--- src/rtl/fighter_pkg.sv ---
// Shared types for the fighter controller: action codes, state field widths and hit bit positions.
package fighter_pkg;
  localparam int ACT_W   = 3;
  localparam int IDX_W   = 3;
  localparam int STATE_W = ACT_W + IDX_W;
  localparam int X_W     = 10;
  localparam int HIT_W   = 4;

  localparam int HIT_P2_PUNCH = 3;
  localparam int HIT_P2_KICK  = 2;
  localparam int HIT_P1_PUNCH = 1;
  localparam int HIT_P1_KICK  = 0;

  typedef enum logic [ACT_W-1:0] {
    ACT_STAY  = 3'd0,
    ACT_FWD   = 3'd1,
    ACT_BACK  = 3'd2,
    ACT_PUNCH = 3'd3,
    ACT_KICK  = 3'd4
  } act_e;

  typedef enum logic {
    ST_IDLE = 1'b0,
    ST_ANIM = 1'b1
  } anim_st_e;

  // Button nibble is {fwd, back, punch, kick}; earlier buttons win.
  function automatic act_e pick_action(input logic [3:0] btn);
    if (btn[3])      return ACT_FWD;
    else if (btn[2]) return ACT_BACK;
    else if (btn[1]) return ACT_PUNCH;
    else if (btn[0]) return ACT_KICK;
    else             return ACT_STAY;
  endfunction
endpackage

--- src/rtl/fighter_if.sv ---
// Frame-rate control inputs and sprite/hit outputs of the fighter controller.
interface fighter_if;
  import fighter_pkg::*;

  logic               frame_tick;
  logic               run;
  logic               keep;
  logic [7:0]         action;
  logic [X_W-1:0]     p1_x;
  logic [X_W-1:0]     p2_x;
  logic [STATE_W-1:0] p1_state;
  logic [STATE_W-1:0] p2_state;
  logic [HIT_W-1:0]   hit;

  modport master (
    output frame_tick, run, keep, action,
    input  p1_x, p2_x, p1_state, p2_state, hit
  );

  modport slave (
    input  frame_tick, run, keep, action,
    output p1_x, p2_x, p1_state, p2_state, hit
  );
endinterface

--- src/rtl/fighter_anim.sv ---
// Per-player animation FSM with frame delay counter; FIGHTER_COMBO_EN adds a one-entry action queue.
module fighter_anim
  import fighter_pkg::*;
#(
  parameter int FRAMES = 4,
  parameter int DELAY  = 5
) (
  input  logic             clk,
  input  logic             rst_n,
  input  logic             step,
  input  logic             clr,
  input  logic [3:0]       btn,
  output act_e             act,
  output logic [IDX_W-1:0] idx,
  output act_e             nxt_act,
  output logic [IDX_W-1:0] nxt_idx,
  output logic             enter
);
  localparam int               DLY_W    = $clog2(DELAY + 1);
  localparam logic [DLY_W-1:0] DLY_LOAD = DLY_W'(DELAY);
  localparam logic [IDX_W-1:0] IDX_LAST = IDX_W'(FRAMES - 1);

  anim_st_e         st_q, st_d;
  act_e             act_q;
  logic [IDX_W-1:0] idx_q;
  logic [DLY_W-1:0] dly_q, dly_d;
  act_e             req;

  assign req = pick_action(btn);

`ifdef FIGHTER_COMBO_EN
  logic q_vld_q, q_vld_d;
  act_e q_act_q, q_act_d;
`endif

  always_comb begin
    st_d    = st_q;
    nxt_act = act_q;
    nxt_idx = idx_q;
    dly_d   = dly_q;
    enter   = 1'b0;
`ifdef FIGHTER_COMBO_EN
    q_vld_d = q_vld_q;
    q_act_d = q_act_q;
`endif
    unique case (st_q)
      ST_IDLE: begin
        nxt_act = req;
        nxt_idx = '0;
        dly_d   = DLY_LOAD;
        if (req != ACT_STAY) begin
          st_d  = ST_ANIM;
          enter = 1'b1;
        end
      end
      ST_ANIM: begin
`ifdef FIGHTER_COMBO_EN
        if (!q_vld_q && req != ACT_STAY) begin
          q_vld_d = 1'b1;
          q_act_d = req;
        end
`endif
        // The frame ends on the tick that would take the delay to zero.
        if (dly_q > DLY_W'(1)) begin
          dly_d = dly_q - 1'b1;
        end else if (idx_q != IDX_LAST) begin
          nxt_idx = idx_q + 1'b1;
          dly_d   = DLY_LOAD;
          enter   = 1'b1;
        end else begin
          st_d    = ST_IDLE;
          nxt_act = ACT_STAY;
          nxt_idx = '0;
          dly_d   = DLY_LOAD;
`ifdef FIGHTER_COMBO_EN
          q_vld_d = 1'b0;
          if (q_vld_q) begin
            st_d    = ST_ANIM;
            nxt_act = q_act_q;
            enter   = 1'b1;
          end
`endif
        end
      end
      default: ;
    endcase
  end

  always_ff @(posedge clk or negedge rst_n) begin
    if (!rst_n) begin
      st_q    <= ST_IDLE;
      act_q   <= ACT_STAY;
      idx_q   <= '0;
      dly_q   <= DLY_LOAD;
`ifdef FIGHTER_COMBO_EN
      q_vld_q <= 1'b0;
      q_act_q <= ACT_STAY;
`endif
    end else if (clr) begin
      st_q    <= ST_IDLE;
      act_q   <= ACT_STAY;
      idx_q   <= '0;
      dly_q   <= DLY_LOAD;
`ifdef FIGHTER_COMBO_EN
      q_vld_q <= 1'b0;
      q_act_q <= ACT_STAY;
`endif
    end else if (step) begin
      st_q    <= st_d;
      act_q   <= nxt_act;
      idx_q   <= nxt_idx;
      dly_q   <= dly_d;
`ifdef FIGHTER_COMBO_EN
      q_vld_q <= q_vld_d;
      q_act_q <= q_act_d;
`endif
    end
  end

  assign act = act_q;
  assign idx = idx_q;
endmodule

--- src/rtl/fighter_ctrl.sv ---
// Two-player fighter controller: movement, hit detection and run/keep arbitration around two fighter_anim FSMs.
// Optional FIGHTER_COMBO_EN enables the per-player queued action inside fighter_anim.
module fighter_ctrl
  import fighter_pkg::*;
#(
  parameter int FRAMES    = 4,
  parameter int DELAY     = 5,
  parameter int SPEED     = 4,
  parameter int BLOCK     = 32,
  parameter int WIDTH     = 64,
  parameter int WALL      = 620,
  parameter int LEFT      = 32,
  parameter int INIT_X1   = 100,
  parameter int INIT_X2   = 425,
  parameter int HIT_FRAME = 2,
  parameter int REACH     = 64
) (
  input logic      clk,
  input logic      rst_n,
  fighter_if.slave bus
);
  localparam logic [X_W-1:0]   X1_INIT = X_W'(INIT_X1);
  localparam logic [X_W-1:0]   X2_INIT = X_W'(INIT_X2);
  localparam logic [X_W-1:0]   X_STEP  = X_W'(SPEED);
  localparam logic [IDX_W-1:0] HIT_IDX = IDX_W'(HIT_FRAME);

  logic             step, clr;
  act_e             p1_act, p2_act, p1_nact, p2_nact;
  logic [IDX_W-1:0] p1_idx, p2_idx, p1_nidx, p2_nidx;
  logic             p1_enter, p2_enter;
  logic [X_W-1:0]   p1_x_q, p2_x_q, p1_x_d, p2_x_d;
  logic [HIT_W-1:0] hit_q, hit_d;
  logic             in_reach;

  // run=0 acts as a soft reset and outranks keep.
  assign clr  = bus.frame_tick & ~bus.run;
  assign step = bus.frame_tick & bus.run & ~bus.keep;

  fighter_anim #(.FRAMES(FRAMES), .DELAY(DELAY)) u_p1_anim (
    .clk(clk), .rst_n(rst_n), .step(step), .clr(clr), .btn(bus.action[7:4]),
    .act(p1_act), .idx(p1_idx), .nxt_act(p1_nact), .nxt_idx(p1_nidx), .enter(p1_enter)
  );

  fighter_anim #(.FRAMES(FRAMES), .DELAY(DELAY)) u_p2_anim (
    .clk(clk), .rst_n(rst_n), .step(step), .clr(clr), .btn(bus.action[3:0]),
    .act(p2_act), .idx(p2_idx), .nxt_act(p2_nact), .nxt_idx(p2_nidx), .enter(p2_enter)
  );

  // p2 is checked against p1's already-moved position so the two never overlap.
  always_comb begin
    p1_x_d = p1_x_q;
    if (p1_nact == ACT_FWD && int'(p1_x_q) + SPEED + BLOCK <= int'(p2_x_q))
      p1_x_d = p1_x_q + X_STEP;
    else if (p1_nact == ACT_BACK && int'(p1_x_q) >= LEFT + SPEED)
      p1_x_d = p1_x_q - X_STEP;

    p2_x_d = p2_x_q;
    if (p2_nact == ACT_FWD && int'(p1_x_d) + BLOCK + SPEED <= int'(p2_x_q))
      p2_x_d = p2_x_q - X_STEP;
    else if (p2_nact == ACT_BACK && int'(p2_x_q) + WIDTH + SPEED <= WALL)
      p2_x_d = p2_x_q + X_STEP;
  end

  assign in_reach = (int'(p2_x_q) - int'(p1_x_q)) < REACH;

  always_comb begin
    hit_d = '0;
    if (in_reach && p1_enter && p1_nidx == HIT_IDX) begin
      hit_d[HIT_P1_PUNCH] = (p1_nact == ACT_PUNCH);
      hit_d[HIT_P1_KICK]  = (p1_nact == ACT_KICK);
    end
    if (in_reach && p2_enter && p2_nidx == HIT_IDX) begin
      hit_d[HIT_P2_PUNCH] = (p2_nact == ACT_PUNCH);
      hit_d[HIT_P2_KICK]  = (p2_nact == ACT_KICK);
    end
  end

  always_ff @(posedge clk or negedge rst_n) begin
    if (!rst_n) begin
      p1_x_q <= X1_INIT;
      p2_x_q <= X2_INIT;
      hit_q  <= '0;
    end else if (clr) begin
      p1_x_q <= X1_INIT;
      p2_x_q <= X2_INIT;
      hit_q  <= '0;
    end else if (step) begin
      p1_x_q <= p1_x_d;
      p2_x_q <= p2_x_d;
      hit_q  <= hit_d;
    end else begin
      hit_q  <= '0;
    end
  end

  assign bus.p1_x     = p1_x_q;
  assign bus.p2_x     = p2_x_q;
  assign bus.p1_state = {p1_act, p1_idx};
  assign bus.p2_state = {p2_act, p2_idx};
  assign bus.hit      = hit_q;
endmodule

--- src/flat_wrapper.sv ---
// flat-port wrapper written by rule: the top's interface ports become plain ports
module fighter_ctrl_flat import fighter_pkg::*;
#(
  parameter int FRAMES    = 4,
  parameter int DELAY     = 5,
  parameter int SPEED     = 4,
  parameter int BLOCK     = 32,
  parameter int WIDTH     = 64,
  parameter int WALL      = 620,
  parameter int LEFT      = 32,
  parameter int INIT_X1   = 100,
  parameter int INIT_X2   = 425,
  parameter int HIT_FRAME = 2,
  parameter int REACH     = 64
)
  (clk, rst_n, bus_frame_tick, bus_run, bus_keep, bus_action, bus_p1_x, bus_p2_x, bus_p1_state, bus_p2_state, bus_hit);
  fighter_if bus_i ();
  input logic clk;
  input logic rst_n;
  input wire logic [$bits(bus_i.frame_tick)-1:0] bus_frame_tick;
  input wire logic [$bits(bus_i.run)-1:0] bus_run;
  input wire logic [$bits(bus_i.keep)-1:0] bus_keep;
  input wire logic [$bits(bus_i.action)-1:0] bus_action;
  output wire logic [$bits(bus_i.p1_x)-1:0] bus_p1_x;
  output wire logic [$bits(bus_i.p2_x)-1:0] bus_p2_x;
  output wire logic [$bits(bus_i.p1_state)-1:0] bus_p1_state;
  output wire logic [$bits(bus_i.p2_state)-1:0] bus_p2_state;
  output wire logic [$bits(bus_i.hit)-1:0] bus_hit;
  assign bus_i.frame_tick = bus_frame_tick;
  assign bus_i.run = bus_run;
  assign bus_i.keep = bus_keep;
  assign bus_i.action = bus_action;
  assign bus_p1_x = bus_i.p1_x;
  assign bus_p2_x = bus_i.p2_x;
  assign bus_p1_state = bus_i.p1_state;
  assign bus_p2_state = bus_i.p2_state;
  assign bus_hit = bus_i.hit;
  fighter_ctrl #(.FRAMES(FRAMES), .DELAY(DELAY), .SPEED(SPEED), .BLOCK(BLOCK), .WIDTH(WIDTH), .WALL(WALL), .LEFT(LEFT), .INIT_X1(INIT_X1), .INIT_X2(INIT_X2), .HIT_FRAME(HIT_FRAME), .REACH(REACH)) u_core (.clk(clk), .rst_n(rst_n), .bus(bus_i));
endmodule
--- config.mk ---
export PLATFORM = ihp-sg13g2
export DESIGN_NAME = fighter_ctrl_flat
export DESIGN_NICKNAME = d
export VERILOG_FILES = /design/src/rtl/fighter_pkg.sv /design/src/rtl/fighter_if.sv /design/src/rtl/fighter_anim.sv /design/src/rtl/fighter_ctrl.sv /design/src/flat_wrapper.sv
export SDC_FILE = /design/constraint.sdc
export NUM_CORES = 1
export LEC_CHECK = 0
export ABC_CLOCK_PERIOD_IN_PS = 2500
export BUFFER_PORTS_ARGS = -buffer_cell sg13g2_buf_2
export CAP_MARGIN = 25
export CORE_AREA = 20 20 132 135
export CTS_CLUSTER_DIAMETER = 30
export DETAILED_ROUTE_END_ITERATION = 8
export DIE_AREA = 0 0 152 155
export PLACE_DENSITY = 0.82
export SLEW_MARGIN = 20
export SYNTH_ARGS = -nofsm -noshare
export SYNTH_HDL_FRONTEND = slang
export SYNTH_SLANG_ARGS = --single-unit
--- constraint.sdc ---
create_clock -name clk -period 2.5 [get_ports clk]
set_input_delay 0.125 -clock clk [delete_from_list [all_inputs] [get_ports clk]]
set_output_delay 0.125 -clock clk [all_outputs]
set_load 0.005 [all_outputs]
Word-level counts from Yosys, hierarchy flattened
Cells that the tools add are included.
{"block": "op_classes", "addsub": 15, "order_cmp": 7, "eq_ne": 12, "muxes": 64, "bitwise": 7, "reduce_logical": 13}
{"op": "3-bit 2-to-1 mux", "count": 30}
{"op": "10-bit 2-to-1 mux", "count": 8}
{"op": "32-bit by 4-bit adder with 32-bit output, second input constant", "count": 2}
{"op": "32-bit by 11-bit <= comparator with 1-bit output", "count": 2}
{"op": "3-bit case mux with 2 select lines", "count": 6}
{"op": "32-bit by 7-bit adder with 32-bit output, second input constant", "count": 1}
{"op": "32-bit by 11-bit <= comparator with 1-bit output, second input constant", "count": 1}
{"op": "32-bit by 8-bit < comparator with 1-bit output, second input constant", "count": 1}
{"op": "10-bit by 3-bit adder with 10-bit output, second input constant", "count": 2}
{"op": "10-bit by 3-bit subtractor with 10-bit output, second input constant", "count": 2}
{"op": "3-bit by 2-bit == test with 1-bit output, second input constant", "count": 6}
{"op": "1-bit 2-to-1 mux", "count": 12}
{"op": "10-bit by 3-bit adder with 11-bit output, second input constant", "count": 1}
{"op": "10-bit by 6-bit adder with 11-bit output, second input constant", "count": 1}
{"op": "10-bit by 7-bit adder with 11-bit output, second input constant", "count": 1}
{"op": "10-bit by 10-bit subtractor with 11-bit output", "count": 1}
{"op": "10-bit by 6-bit >= comparator with 1-bit output, second input constant", "count": 1}
{"op": "3-bit nonzero test", "count": 3}
{"op": "1-bit logical AND", "count": 8}
{"op": "4-bit 2-to-1 mux", "count": 2}
{"op": "1-bit case mux with 2 select lines", "count": 4}
{"op": "3-bit by 1-bit adder with 3-bit output, second input constant", "count": 2}
{"op": "3-bit by 1-bit == test with 1-bit output, second input constant", "count": 2}
{"op": "3-bit == test, second input constant", "count": 2}
{"op": "8 further kinds", "count": 17}
{"block": "word_totals", "reg_bits": 44, "input_bits": 13, "output_inout_bits": 36, "word_cells": 129}

Logic depth before layout (Yosys ltp)
Gate-level depths: netlist of run 1.
{"block": "logic_depth", "depth_word": 16, "depth_mapped": 19, "depth_no_buf": 14}

Cells and area by module
Synthesis of run 1 repeated with hierarchy kept, for this count alone.
{"block": "hier_totals", "cells_unflattened": 542, "hier_area_um2": 6888.7}
{"module": "fighter_ctrl", "n_inst": 1, "cells_per_inst": 381, "area_per_inst_um2": 4553.7, "seq_area_each_um2": 1028.8}
{"module": "fighter_anim at u_core.u_p2_anim", "n_inst": 1, "cells_per_inst": 80, "area_per_inst_um2": 1168.4, "seq_area_each_um2": 489.9}
{"module": "fighter_anim at u_core.u_p1_anim", "n_inst": 1, "cells_per_inst": 81, "area_per_inst_um2": 1166.6, "seq_area_each_um2": 489.9}

Worst setup path before layout of run 1
Ideal clock, no wire load.
{"block": "synth_path", "kind": "register to register", "from": "register u_core.p1_x_q[3] (netlist: u_core.bus.p1_x[3])", "to": "register u_core.p2_x_q[9] (netlist: u_core.bus.p2_x[9])", "setup_ns": 0.119, "arrival_ns": 2.409, "t_required_ns": 2.381, "slack_ns": -0.028, "path_stages_with_launch": 19, "path_buffers": 4, "period_less_slack_ns": 2.528, "cell_sequence": "dfrbpq_1 -> buf_4 -> nand3b_1 -> buf_4 -> a221oi_1 -> nand3b_1 -> nand4_1 -> a221oi_1 -> buf_8 -> or3_1 -> nand3_1 -> a221oi_1 -> nor4_2 -> a221oi_1 -> or3_1 -> buf_4 -> a221oi_1 -> mux2_1 -> a21o_1"}
{"block": "synth_between", "elab_chain_len": 12, "elab_cells_between_ends": 19, "classes_between": "add/sub (6); order compare (3); mux (5); reduce/logical (5)"}
{"item": "start, declared", "line_no": "fighter_ctrl.sv:31", "source": "logic [X_W-1:0] p1_x_q, p2_x_q, p1_x_d, p2_x_d;"}
{"item": "start signal, assigned", "line_no": "fighter_ctrl.sv:88", "source": "p1_x_q <= p1_x_d;"}
{"item": "10-bit by 3-bit adder with 11-bit output", "line_no": "fighter_ctrl.sv:52", "source": "if (p1_nact == ACT_FWD && int'(p1_x_q) + SPEED + BLOCK <= int'(p2_x_q))"}
{"item": "32-bit by 7-bit adder with 32-bit output", "line_no": "fighter_ctrl.sv:52"}
{"item": "32-bit by 11-bit <= comparator with 1-bit output", "line_no": "fighter_ctrl.sv:52"}
{"item": "1-bit logical AND", "line_no": "fighter_ctrl.sv:52"}
{"item": "10-bit 2-to-1 mux (*)", "line_no": "fighter_ctrl.sv:52"}
{"item": "10-bit by 6-bit adder with 11-bit output (*)", "line_no": "fighter_ctrl.sv:58", "source": "if (p2_nact == ACT_FWD && int'(p1_x_d) + BLOCK + SPEED <= int'(p2_x_q))"}
{"item": "32-bit by 4-bit adder with 32-bit output (*)", "line_no": "fighter_ctrl.sv:58"}
{"item": "32-bit by 11-bit <= comparator with 1-bit output (*)", "line_no": "fighter_ctrl.sv:58"}
{"item": "1-bit logical AND (*)", "line_no": "fighter_ctrl.sv:58"}
{"item": "10-bit 2-to-1 mux", "line_no": "fighter_ctrl.sv:58"}
{"item": "10-bit 2-to-1 mux", "line_no": "fighter_ctrl.sv:87", "source": "end else if (step) begin"}
{"item": "10-bit 2-to-1 mux", "line_no": "fighter_ctrl.sv:83", "source": "end else if (clr) begin"}
{"item": "end signal, assigned", "line_no": "fighter_ctrl.sv:89", "source": "p2_x_q <= p2_x_d;"}
{"item": "end, declared", "line_no": "fighter_ctrl.sv:31"}
Every way passes the cells marked *; elsewhere a longest branch is shown, timed or not. The select of a mux whose other input is x is not followed.
A chain may end at the register's enable or synchronous reset.

Worst setup path in the final report of run 1
{"block": "layout_path", "from": "register u_core.p1_x_q[2] (netlist: u_core.bus.p1_x[2])", "to": "register u_core.p2_x_q[6] (netlist: u_core.bus.p2_x[6])"}
The elaborated chain is that of the path after synthesis.

==> flow_summary.json, run 1 <==
{
  "status": "complete, but fails checks",
  "violations": "negative setup slack",
  "grt_pass1_vias": 4375,
  "arrival_ps": 2890,
  "fin_cells": 719,
  "period_needed_ps": 2790,
  "diodes": 0,
  "synthTopCellsByArea": "dfrbpq_1 (30%), o21ai_1 (11%), nor2_1 (6.6%)",
  "cap_violations": 0,
  "stdcell_area_um2": 8090,
  "startpoint": "u_core.bus.p1_x[2]$_DFFE_PN1P_",
  "p_leak_nw": 301,
  "yosys.cell_count.top_type": "o21ai_1",
  "drc": 0,
  "area_growth_pct": 22.0,
  "placedCellCount": 681,
  "cts_buffer_depth": 2,
  "drt_iter0_markers": 559,
  "std_cell_rows": 29,
  "fill_cells": 648,
  "clkSinkCount": 41,
  "min_path_type": "in -> async",
  "crit_required_ps": 2600,
  "startpoint_type": "flip-flop",
  "sw_frac_of_total_pct": 30.0,
  "setup_viol": 8,
  "p_per_area_nw_per_um2": 228,
  "p_comb_share_pct": 30.0,
  "dieArea_um2": 23600,
  "grt_pass1_wl_mm": 27.5,
  "drv_fanout": 0,
  "antenna_found_initial": 0,
  "path_clk_slew_ps": 60,
  "ys_seq_area_share_pct": 30.3,
  "pwr-share-clk_pct": 17.4,
  "ant_nets": 0,
  "ir_worst_vdd_mv": 3.70,
  "synth_area_per_cell_um2": 12.1,
  "initial_core_util_pct": 54.1,
  "synth_area_um2": 6630,
  "r2r-end": "u_core.bus.p2_x[6]$_DFFE_PN0P_",
  "drive_above_1_share_pct": 13.5,
  "grt_max_degree": 9,
  "power_frac_seq_pct": 52.6,
  "synthDistinctLibCells": 32,
  "hold_buffers": 0,
  "synthFlopType": "dfrbpq_1",
  "grt_overflow": 0,
  "reg2reg_from": "u_core.bus.p1_x[2]$_DFFE_PN1P_",
  "switching_power_uw": 554,
  "multiInputGateArea_um2": 4110,
  "insertion_delay_ps": 240,
  "htree_levels": 3,
  "fin_ws_ps": -287,
  "setup_tns_ps": -1950,
  "yosys_warnings": 1,
  "hold_violations": 0,
  "synth-seq-cells": 41,
  "drt_wl_total_mm": 17.7,
  "place.gp.congestion": 0.527,
  "route.metal4.wl_mm": 2.05,
  "first_pass_iters": 5,
  "cts_tree": "built",
  "coreArea_um2": 12300,
  "internal_power_mw": 1.29,
  "vias_per_cell": 6.78,
  "drv_slew": 0,
  "tap-cell-count": 0,
  "skew_ps": 10.5,
  "dieWidth_um": 152,
  "vias": 4878,
  "hpwl_mm": 13.9,
  "seq_area_um2": 2010,
  "relSlewSlack_pct": 87.6,
  "netlist_instances": 546,
  "grt_usage_pct": 9.99,
  "metal2Wirelength_mm": 8.48,
  "yosysTopAreaCellShare_pct": 30.3,
  "ios": 49,
  "reg2reg_depth": 22,
  "cts_inserted_buffers": 9,
  "fin_crit_sh_pct": 111,
  "wl_metal3_mm": 7.20,
  "critPathKind": "reg -> reg",
  "netlist_top_cells_count": "o21ai_1 (78), nor2_1 (60), nand2_1 (55)",
  "wire_per_inst_um": 24.7,
  "io_buffers": 45,
  "rsz0062_at_grt": "true",
  "rrSetupSlack_ps": -290,
  "power_mw": 1.84,
  "whs_ps": 142,
  "place_area_um2": 7670,
  "clockRootBuffer": "buf_4",
  "cp-end-kind": "flip-flop",
  "fmax_ghz": 0.359,
  "nets": 727,
  "tightest_slew_ps": 310,
  "die_h_um": 155,
  "crit_path_max_fanout": 7,
  "yosys.area.top_type": "dfrbpq_1"
}
-- placed cells by master (no fill, tap or decap), drive strengths merged --
cell type  instances
buf              212
o21ai             78
nor2              60
nand2             56
dfrbpq            41
a21oi             41
inv               33
nand3             25
nor3              22
a22oi             21
nand2b            17
and2              17
a221oi            16
nor4              13
nor2b             11
a21o              11
or2                8
nand3b             7
or3                7
and3               5
nand4              5
xnor2              4
mux2               3
tielo              3
or4                2
and4               1
-- flip-flops by register name, indices dropped and copies added (netlist names) --
| name | flops |
|---|---|
| u_core.u_p2_anim.st_q | 1 |
| u_core.u_p1_anim.st_q | 1 |
| u_core.u_p1_anim.act | 3 |
| u_core.u_p2_anim.act | 3 |
| u_core.u_p1_anim.dly_q | 3 |
| u_core.u_p1_anim.idx | 3 |
| u_core.u_p2_anim.dly_q | 3 |
| u_core.bus.hit | 4 |
| u_core.bus.p1_x | 8 |
| u_core.bus.p2_x | 9 |
| u_core.u_p2_anim.idx | 3 |
-- per-stage QoR --
step	setup slack, ps	utilization (%)
finish	-287	66.0
global route	-396	66.0
CTS	-119	64.8
detailed placement	-163	62.6
global placement	-21.9	62.6
floorplan	8.06	-
-- cell families (layout without fill, tap and decap cells) --
kind of cell           after synthesis  after routing  synth area share [%]
XOR/XNOR                             4              4                 0.876
other                                1              3                 0.109
multiplexers                         3              3                 0.821
flip-flops                          41             41                  30.3
buffers and inverters               74            245                  8.56
AND/OR/NAND/NOR                    256            256                  34.0
AO/OA/AOI/OAI                      167            167                  25.3
-- routing by layer --
layer,GRT usage (%),share of wire [%],vias up
Metal3,14.1,41,371
Metal1,-,-,2288
Metal5,0,0.12,-
Metal4,0.731,12,2
Metal2,26.9,48,2217
-- area by class of cell --
cell class | instances | area share [%]
sequential | 41 | 24.8
tie | 3 | 0.269
timing repair buffer | 203 | 20.2
clock buffer | 9 | 1.61
multi-input combinational | 430 | 50.8
inverter | 26 | 1.77
clock inverter | 7 | 0.471
-- power groups by stage --
stage	registers (mW)	logic, mW	clock network, mW
final	0.970	0.552	0.321
after global routing	0.973	0.599	0.349
after CTS	0.969	0.514	0.324
after detailed placement	0.982	0.500	0
after global placement	0.980	0.480	0
after floorplan	0.966	0.329	0
-- worst max-delay path by stage --
| stage | to |
|---|---|
| after floorplan | u_core.bus.p2_x[9]$_DFFE_PN0P_ |
| after global placement | u_core.bus.p2_x[6]$_DFFE_PN0P_ |
| after detailed placement | u_core.bus.p2_x[7]$_DFFE_PN1P_ |
| after CTS | u_core.bus.p2_x[6]$_DFFE_PN0P_ |
| after global routing | u_core.bus.p2_x[6]$_DFFE_PN0P_ |
| final | u_core.bus.p2_x[6]$_DFFE_PN0P_ |
-- worst max-delay path, cell delays in order (launching register included) --
cell and delay (ps):
dfrbpq_1 190, nand3b_1 100, buf_4 120, buf_1 80, nand2_2 80, nand3_1 110, nand4_1 180, a21o_2 210
buf_1 90, buf_1 70, o21ai_1 90, a21oi_1 130, a221oi_1 200, nor4_2 90, buf_2 90, a221oi_1 170
buf_1 120, nor3_2 40, buf_2 80, buf_2 80, o21ai_1 90, a22oi_1 90, o21ai_1 150
-- repair_timing --
action                                  in CTS  in global routing
pin swaps                                   16                 17
endpoints found under the setup margin       8                 10
resized for setup                            7                 12
setup buffers                               11                 11
(Power assumes the default switching activity.)
==> inputs of run 2 (changes only) <==
Settings changed: ABC_CLOCK_PERIOD_IN_PS 2500 to 2600, CORE_AREA 20 20 132 135 to 20 20 150 153, DIE_AREA 0 0 152 155 to 0 0 170 173, PLACE_DENSITY 0.82 to 0.63.
Clock period 2.5 ns to 2.6 ns, I/O delays scaled along.
==> run 2 against run 1 <==
Effect of this change: the run still ends with negative setup slack unresolved; sequential share of layout area grew 0.073 points; register-to-register slack gained 120 ps; final cell count increased by 0.14%; routed wire length decreased by 0.14%; die area up 25%; via count fell by 5.2%; combinational power fell by 8.5%; maximum frequency grew 0.71%; critical path depth is 2 lower; global-route usage decreased by 1.9 points; non-clock buffer count grew 1; highest routed layer unchanged.
==> flow_summary.json, run 2 (synthesized netlist as in run 1, its figures left out) <==
{
  "tap-cell-count": 0,
  "highest_layer": "Metal5",
  "final_common_cell": "buf_1",
  "drive_above_1_share_pct": 14.3,
  "preCtsSetupSlack_ps": -171,
  "fin_cells": 720,
  "p_leak_nw": 558,
  "clockRootBuffer": "buf_4",
  "stdcell_area_um2": 8100,
  "grt_max_degree": 9,
  "critical_path.top_delay_family": "compound AO/OA/AOI/OAI gates",
  "mostFrequentLayoutCells": "buf_1 (130), o21ai_1 (78), buf_2 (69)",
  "initial_core_util_pct": 39.8,
  "die_h_um": 173,
  "critPathBufInv": 6,
  "hold_violations": 0,
  "clkSinkCount": 41,
  "ant_nets": 0,
  "timing.critical_path.cells": "nand3b_1 -> buf_2 -> o21ai_1 -> a221oi_1 -> nand4_1 -> a21o_2 -> buf_8 -> o21ai_1 -> nand3_1 -> buf_1 -> a22oi_1 -> a22oi_1 -> buf_2 -> buf_1 -> a221oi_1 -> or3_1 -> buf_1 -> nand3b_1 -> a21o_1 -> a22oi_1",
  "p_per_area_nw_per_um2": 215,
  "slowest_delay_ps": 250,
  "diodes": 0,
  "period_needed_ps": 2770,
  "fmax_ghz": 0.361,
  "metal2Wirelength_mm": 8.89,
  "path_clk_slew_ps": 50,
  "startpoint_type": "flip-flop",
  "crit_path_max_fanout": 5,
  "drc": 0,
  "antenna_found_initial": 0,
  "drv_fanout": 0,
  "route.metal4.wl_mm": 1.03,
  "place.gp.congestion": 0.538,
  "dieArea_um2": 29400,
  "setup_viol": 10,
  "whs_ps": 136,
  "cp_slowest_cell": "a221oi_1",
  "violations": "negative setup slack",
  "drv_slew": 0,
  "reg2reg_from": "u_core.u_p1_anim.dly_q[1]$_DFFE_PN0P_",
  "rsz0062_at_grt": "true",
  "std_cell_rows": 34,
  "grt_usage_pct": 8.08,
  "place_area_um2": 7640,
  "setup_tns_ps": -1020,
  "drt_iter0_markers": 235,
  "cp-end-kind": "flip-flop",
  "placedCellCount": 676,
  "grt_overflow": 0,
  "grt_pass1_wl_mm": 27.6,
  "relSlewSlack_pct": 87.6,
  "nets": 728,
  "fin_ws_ps": -168,
  "hpwl_mm": 13.9,
  "htree_levels": 3,
  "arrival_ps": 2870,
  "reg2reg_depth": 20,
  "wl_metal3_mm": 7.79,
  "fin_crit_sh_pct": 106,
  "area_growth_pct": 22.2,
  "crit_required_ps": 2700,
  "dieWidth_um": 170,
  "vias": 4624,
  "first_pass_iters": 4,
  "largest_register_ffs": 9,
  "io_buffers": 45,
  "cts_buffer_depth": 2,
  "ios": 49,
  "drt_wl_total_mm": 17.7,
  "grt_pass1_vias": 4394,
  "critPathKind": "reg -> reg",
  "tightest_slew_ps": 310,
  "insertion_delay_ps": 230,
  "fill_cells": 1069,
  "coreArea_um2": 16700,
  "ir_worst_vdd_mv": 3.32,
  "hold_buffers": 0,
  "skew_ps": 11.5,
  "status": "complete, but fails checks",
  "cap_violations": 0,
  "wire_per_inst_um": 24.6,
  "cts_tree": "built",
  "vias_per_cell": 6.42,
  "r2r-end": "u_core.bus.p2_x[7]$_DFFE_PN1P_",
  "min_path_type": "in -> async",
  "rrSetupSlack_ps": -170,
  "cts_inserted_buffers": 9
}
==> run 2: layout make-up <==
cell class                 count  area [um^2]  share of cell area (%)
clock buffer                   9          131                    1.61
clock inverter                 7         38.1                   0.470
inverter                      26          143                    1.77
multi-input combinational    430         4090                    50.5
sequential                    41         2020                    24.9
tie                            3         21.8                   0.269
timing repair buffer         204         1660                    20.5
==> run 2: worst register-to-register path, stage by stage, from the launching register on <==
cell and delay (ps):
dfrbpq_1 190, nand3b_1 90, buf_2 90, o21ai_1 70, a221oi_1 250, nand4_1 190
a21o_2 210, buf_8 90, o21ai_1 90, nand3_1 150, buf_1 100, a22oi_1 90
a22oi_1 100, buf_2 100, buf_1 60, a221oi_1 200, or3_1 170, buf_1 90
nand3b_1 110, a21o_1 130, a22oi_1 80
==> run 2: worst max-delay path by stage <==
stage	from	to	slack [ps]	cells past startpoint
final	u_core.u_p1_anim.dly_q[1]$_DFFE_PN0P_	u_core.bus.p2_x[7]$_DFFE_PN1P_	-170	20
after global routing	u_core.u_p1_anim.dly_q[1]$_DFFE_PN0P_	u_core.bus.p2_x[8]$_DFFE_PN1P_	-350	20
after floorplan	u_core.bus.p1_x[3]$_DFFE_PN0P_	u_core.bus.p2_x[9]$_DFFE_PN0P_	70	18
after CTS	u_core.u_p1_anim.dly_q[1]$_DFFE_PN0P_	u_core.bus.p2_x[9]$_DFFE_PN0P_	-50	19
after detailed placement	u_core.u_p1_anim.dly_q[2]$_DFFE_PN1P_	u_core.bus.p2_x[9]$_DFFE_PN0P_	-170	17
after global placement	u_core.u_p1_anim.dly_q[1]$_DFFE_PN0P_	u_core.bus.p2_x[9]$_DFFE_PN0P_	-80	17
==> run 2: power by group <==
group	total, mW	switching [mW]	internal (mW)
Combinational	0.505	0.316	0.189
Sequential	0.934	0.0283	0.906
Clock	0.305	0.169	0.136
Total	1.74	0.514	1.23
==> run 2: metal layers <==
metal	up-vias	GRT usage, %
Metal1	2291	-
Metal2	2111	20.5
Metal4	6	0.152
Metal5	-	0
Metal3	216	12.5
==> run 2: timing repair <==
action,4_1_cts,5_1_grt
pin swaps,17,31
setup buffers,12,18
endpoints found under the setup margin,8,9
gates resized for setup,15,14
==> run 2: stage by stage <==
stage | util (%) | power, mW
2_1_floorplan | - | 1.24
3_3_place_gp | 45.9 | 1.42
3_5_place_dp | 45.9 | 1.43
4_1_cts | 47.6 | 1.74
5_1_grt | 48.6 | 1.84
6_report | 48.6 | 1.74
==> inputs of run 3 (changes only) <==
==> constraint.sdc (replaced) <==
create_clock -name clk -period 2.6 [get_ports clk]
set_input_delay 0.39 -clock clk [delete_from_list [all_inputs] [get_ports clk]]
set_output_delay 0.39 -clock clk [all_outputs]
set_load 0.005 [all_outputs]
==> run 3 against run 2 <==
Effect of this change: the run still ends with negative setup slack unresolved; clock power up 3%; routed wire length up 2.3%; clock skew is 1.9 ps higher; first-iteration DRC count is 23% higher; die area did not move; combinational power hardly changed; sequential share of layout area is 0.13 points higher; via count grew 0.61%; maximum frequency down 0.87%; sequential power hardly changed; global-route usage is 0.24 points higher.
==> flow_summary.json, run 3 (synthesized netlist as in run 1, its figures left out) <==
{
  "status": "complete, but fails checks",
  "violations": "negative setup slack",
  "arrival_ps": 2930,
  "min_path_type": "reg -> reg",
  "relSlewSlack_pct": 88.2,
  "grt_usage_pct": 8.32,
  "placedCellCount": 674,
  "fin_cells": 711,
  "htree_levels": 3,
  "die_h_um": 173,
  "dieArea_um2": 29400,
  "cts_tree": "built",
  "initial_core_util_pct": 39.8,
  "route.metal4.wl_mm": 1.41,
  "area_growth_pct": 20.9,
  "r2r-end": "u_core.bus.p2_x[9]$_DFFE_PN0P_",
  "std_cell_rows": 34,
  "p_leak_nw": 563,
  "preCtsSetupSlack_ps": -331,
  "drc": 0,
  "largest_register_ffs": 9,
  "grt_pass1_vias": 4394,
  "crit_required_ps": 2730,
  "wire_per_inst_um": 25.5,
  "stdcell_area_um2": 8020,
  "setup_viol": 8,
  "fin_ws_ps": -192,
  "nets": 719,
  "coreArea_um2": 16700,
  "diodes": 0,
  "io_buffers": 45,
  "hold_buffers": 0,
  "worstHoldPathCells": 2,
  "hold_violations": 0,
  "clkSinkCount": 41,
  "cp-end-kind": "flip-flop",
  "path_clk_slew_ps": 60,
  "cts_buffer_depth": 2,
  "drv_slew": 0,
  "first_pass_iters": 5,
  "ant_nets": 0,
  "grt_max_degree": 9,
  "p_per_area_nw_per_um2": 219,
  "place_area_um2": 7600,
  "drive_above_1_share_pct": 12.4,
  "period_needed_ps": 2790,
  "fin_crit_sh_pct": 107,
  "power_mw": 1.75,
  "fmax_ghz": 0.358,
  "vias_per_cell": 6.54,
  "final_common_cell": "buf_1",
  "grt_overflow": 0,
  "insertion_delay_ps": 240,
  "clockRootBuffer": "buf_4",
  "dieWidth_um": 170,
  "place.gp.congestion": 0.523,
  "rsz0062_at_grt": "true",
  "tightest_slew_ps": 295,
  "critPathKind": "reg -> reg",
  "skew_ps": 13.5,
  "cts_inserted_buffers": 9,
  "wl_metal3_mm": 7.69,
  "crit_path_max_fanout": 6,
  "reg2reg_from": "u_core.bus.p1_x[6]$_DFFE_PN1P_",
  "hpwl_mm": 14.2,
  "drt_wl_total_mm": 18.1,
  "min_from": "u_core.bus.p2_x[0]$_DFFE_PN1P_",
  "rrSetupSlack_ps": -190,
  "metal2Wirelength_mm": 8.97,
  "holdPathEnd": "u_core.bus.p2_x[0]$_DFFE_PN1P_",
  "grt_pass1_wl_mm": 28.4,
  "drv_fanout": 0,
  "ios": 49,
  "ir_worst_vdd_mv": 2.83,
  "antenna_found_initial": 0,
  "startpoint_type": "flip-flop",
  "reg2reg_depth": 20,
  "vias": 4652,
  "drt_iter0_markers": 289,
  "tap-cell-count": 0,
  "cap_violations": 0,
  "mostFrequentLayoutCells": "buf_1 (126), o21ai_1 (78), buf_2 (64)"
}
## run 3: area by class of cell
type | instances | area (um^2)
inverters | 26 | 143
fillers | 1080 | 8640
repair buffers | 195 | 1590
clock inverters | 7 | 38.1
clock buffers | 9 | 131
multi-input cells | 430 | 4080
tie cells | 3 | 21.8
flip-flops and latches | 41 | 2010
## run 3: through the flow
step	hold slack (ps)	TNS, ps	utilization [%]
after detailed placement	295	-1940	45.6
after global placement	290	-1070	45.6
after CTS	309	-198	47.7
after global routing	324	-2740	48.1
final	305	-940	48.1
after floorplan	279	0	-
## run 3: power by group
part           internal [mW]  switching, mW
registers              0.904         0.0308
logic                  0.191          0.314
clock network          0.136          0.176
total                   1.23          0.522
## run 3: layer usage
layer / share of wire [%] / up-vias / global-route usage [%]
Metal5: 0.25 / - / 0
Metal4: 7.8 / 4 / 0.122
Metal3: 42 / 262 / 12.8
Metal2: 49 / 2119 / 21.3
Metal1: - / 2267 / -
## run 3: what timing repair did
item | in CTS | in global routing
gates resized for setup | 9 | 8
setup buffers | 15 | 6
setup endpoints to repair | 8 | 10
gates cloned | 0 | 0
pin swaps | 16 | 11
hold endpoints to repair | 0 | 0
## run 3: worst max-delay path by stage
stage	from	endpoint	slack [ps]	cells after the start
after CTS	u_core.u_p1_anim.dly_q[1]$_DFFE_PN0P_	u_core.bus.p2_x[9]$_DFFE_PN0P_	-70	16
after floorplan	bus_action[5]	u_core.bus.p2_x[9]$_DFFE_PN0P_	50	16
after detailed placement	bus_action[5]	u_core.bus.p2_x[9]$_DFFE_PN0P_	-330	17
final	u_core.bus.p1_x[6]$_DFFE_PN1P_	u_core.bus.p2_x[9]$_DFFE_PN0P_	-190	20
after global placement	bus_action[5]	u_core.bus.p2_x[9]$_DFFE_PN0P_	-170	17
after global routing	u_core.u_p1_anim.dly_q[1]$_DFFE_PN0P_	u_core.bus.p2_x[9]$_DFFE_PN0P_	-380	18
## run 3: worst max-delay path, cell delays in order, from the launching register on
cell and delay (ps):
dfrbpq_1 240, buf_1 130, nand3b_1 170, nor2_1 130, nand2_1 100, and2_1 110
a21o_2 170, buf_8 90, a221oi_1 190, buf_1 120, buf_1 60, and3_1 120
a22oi_1 90, buf_1 100, a221oi_1 130, o21ai_1 120, buf_2 120, a221oi_1 220
buf_1 130, nor3_1 40, a21o_1 110
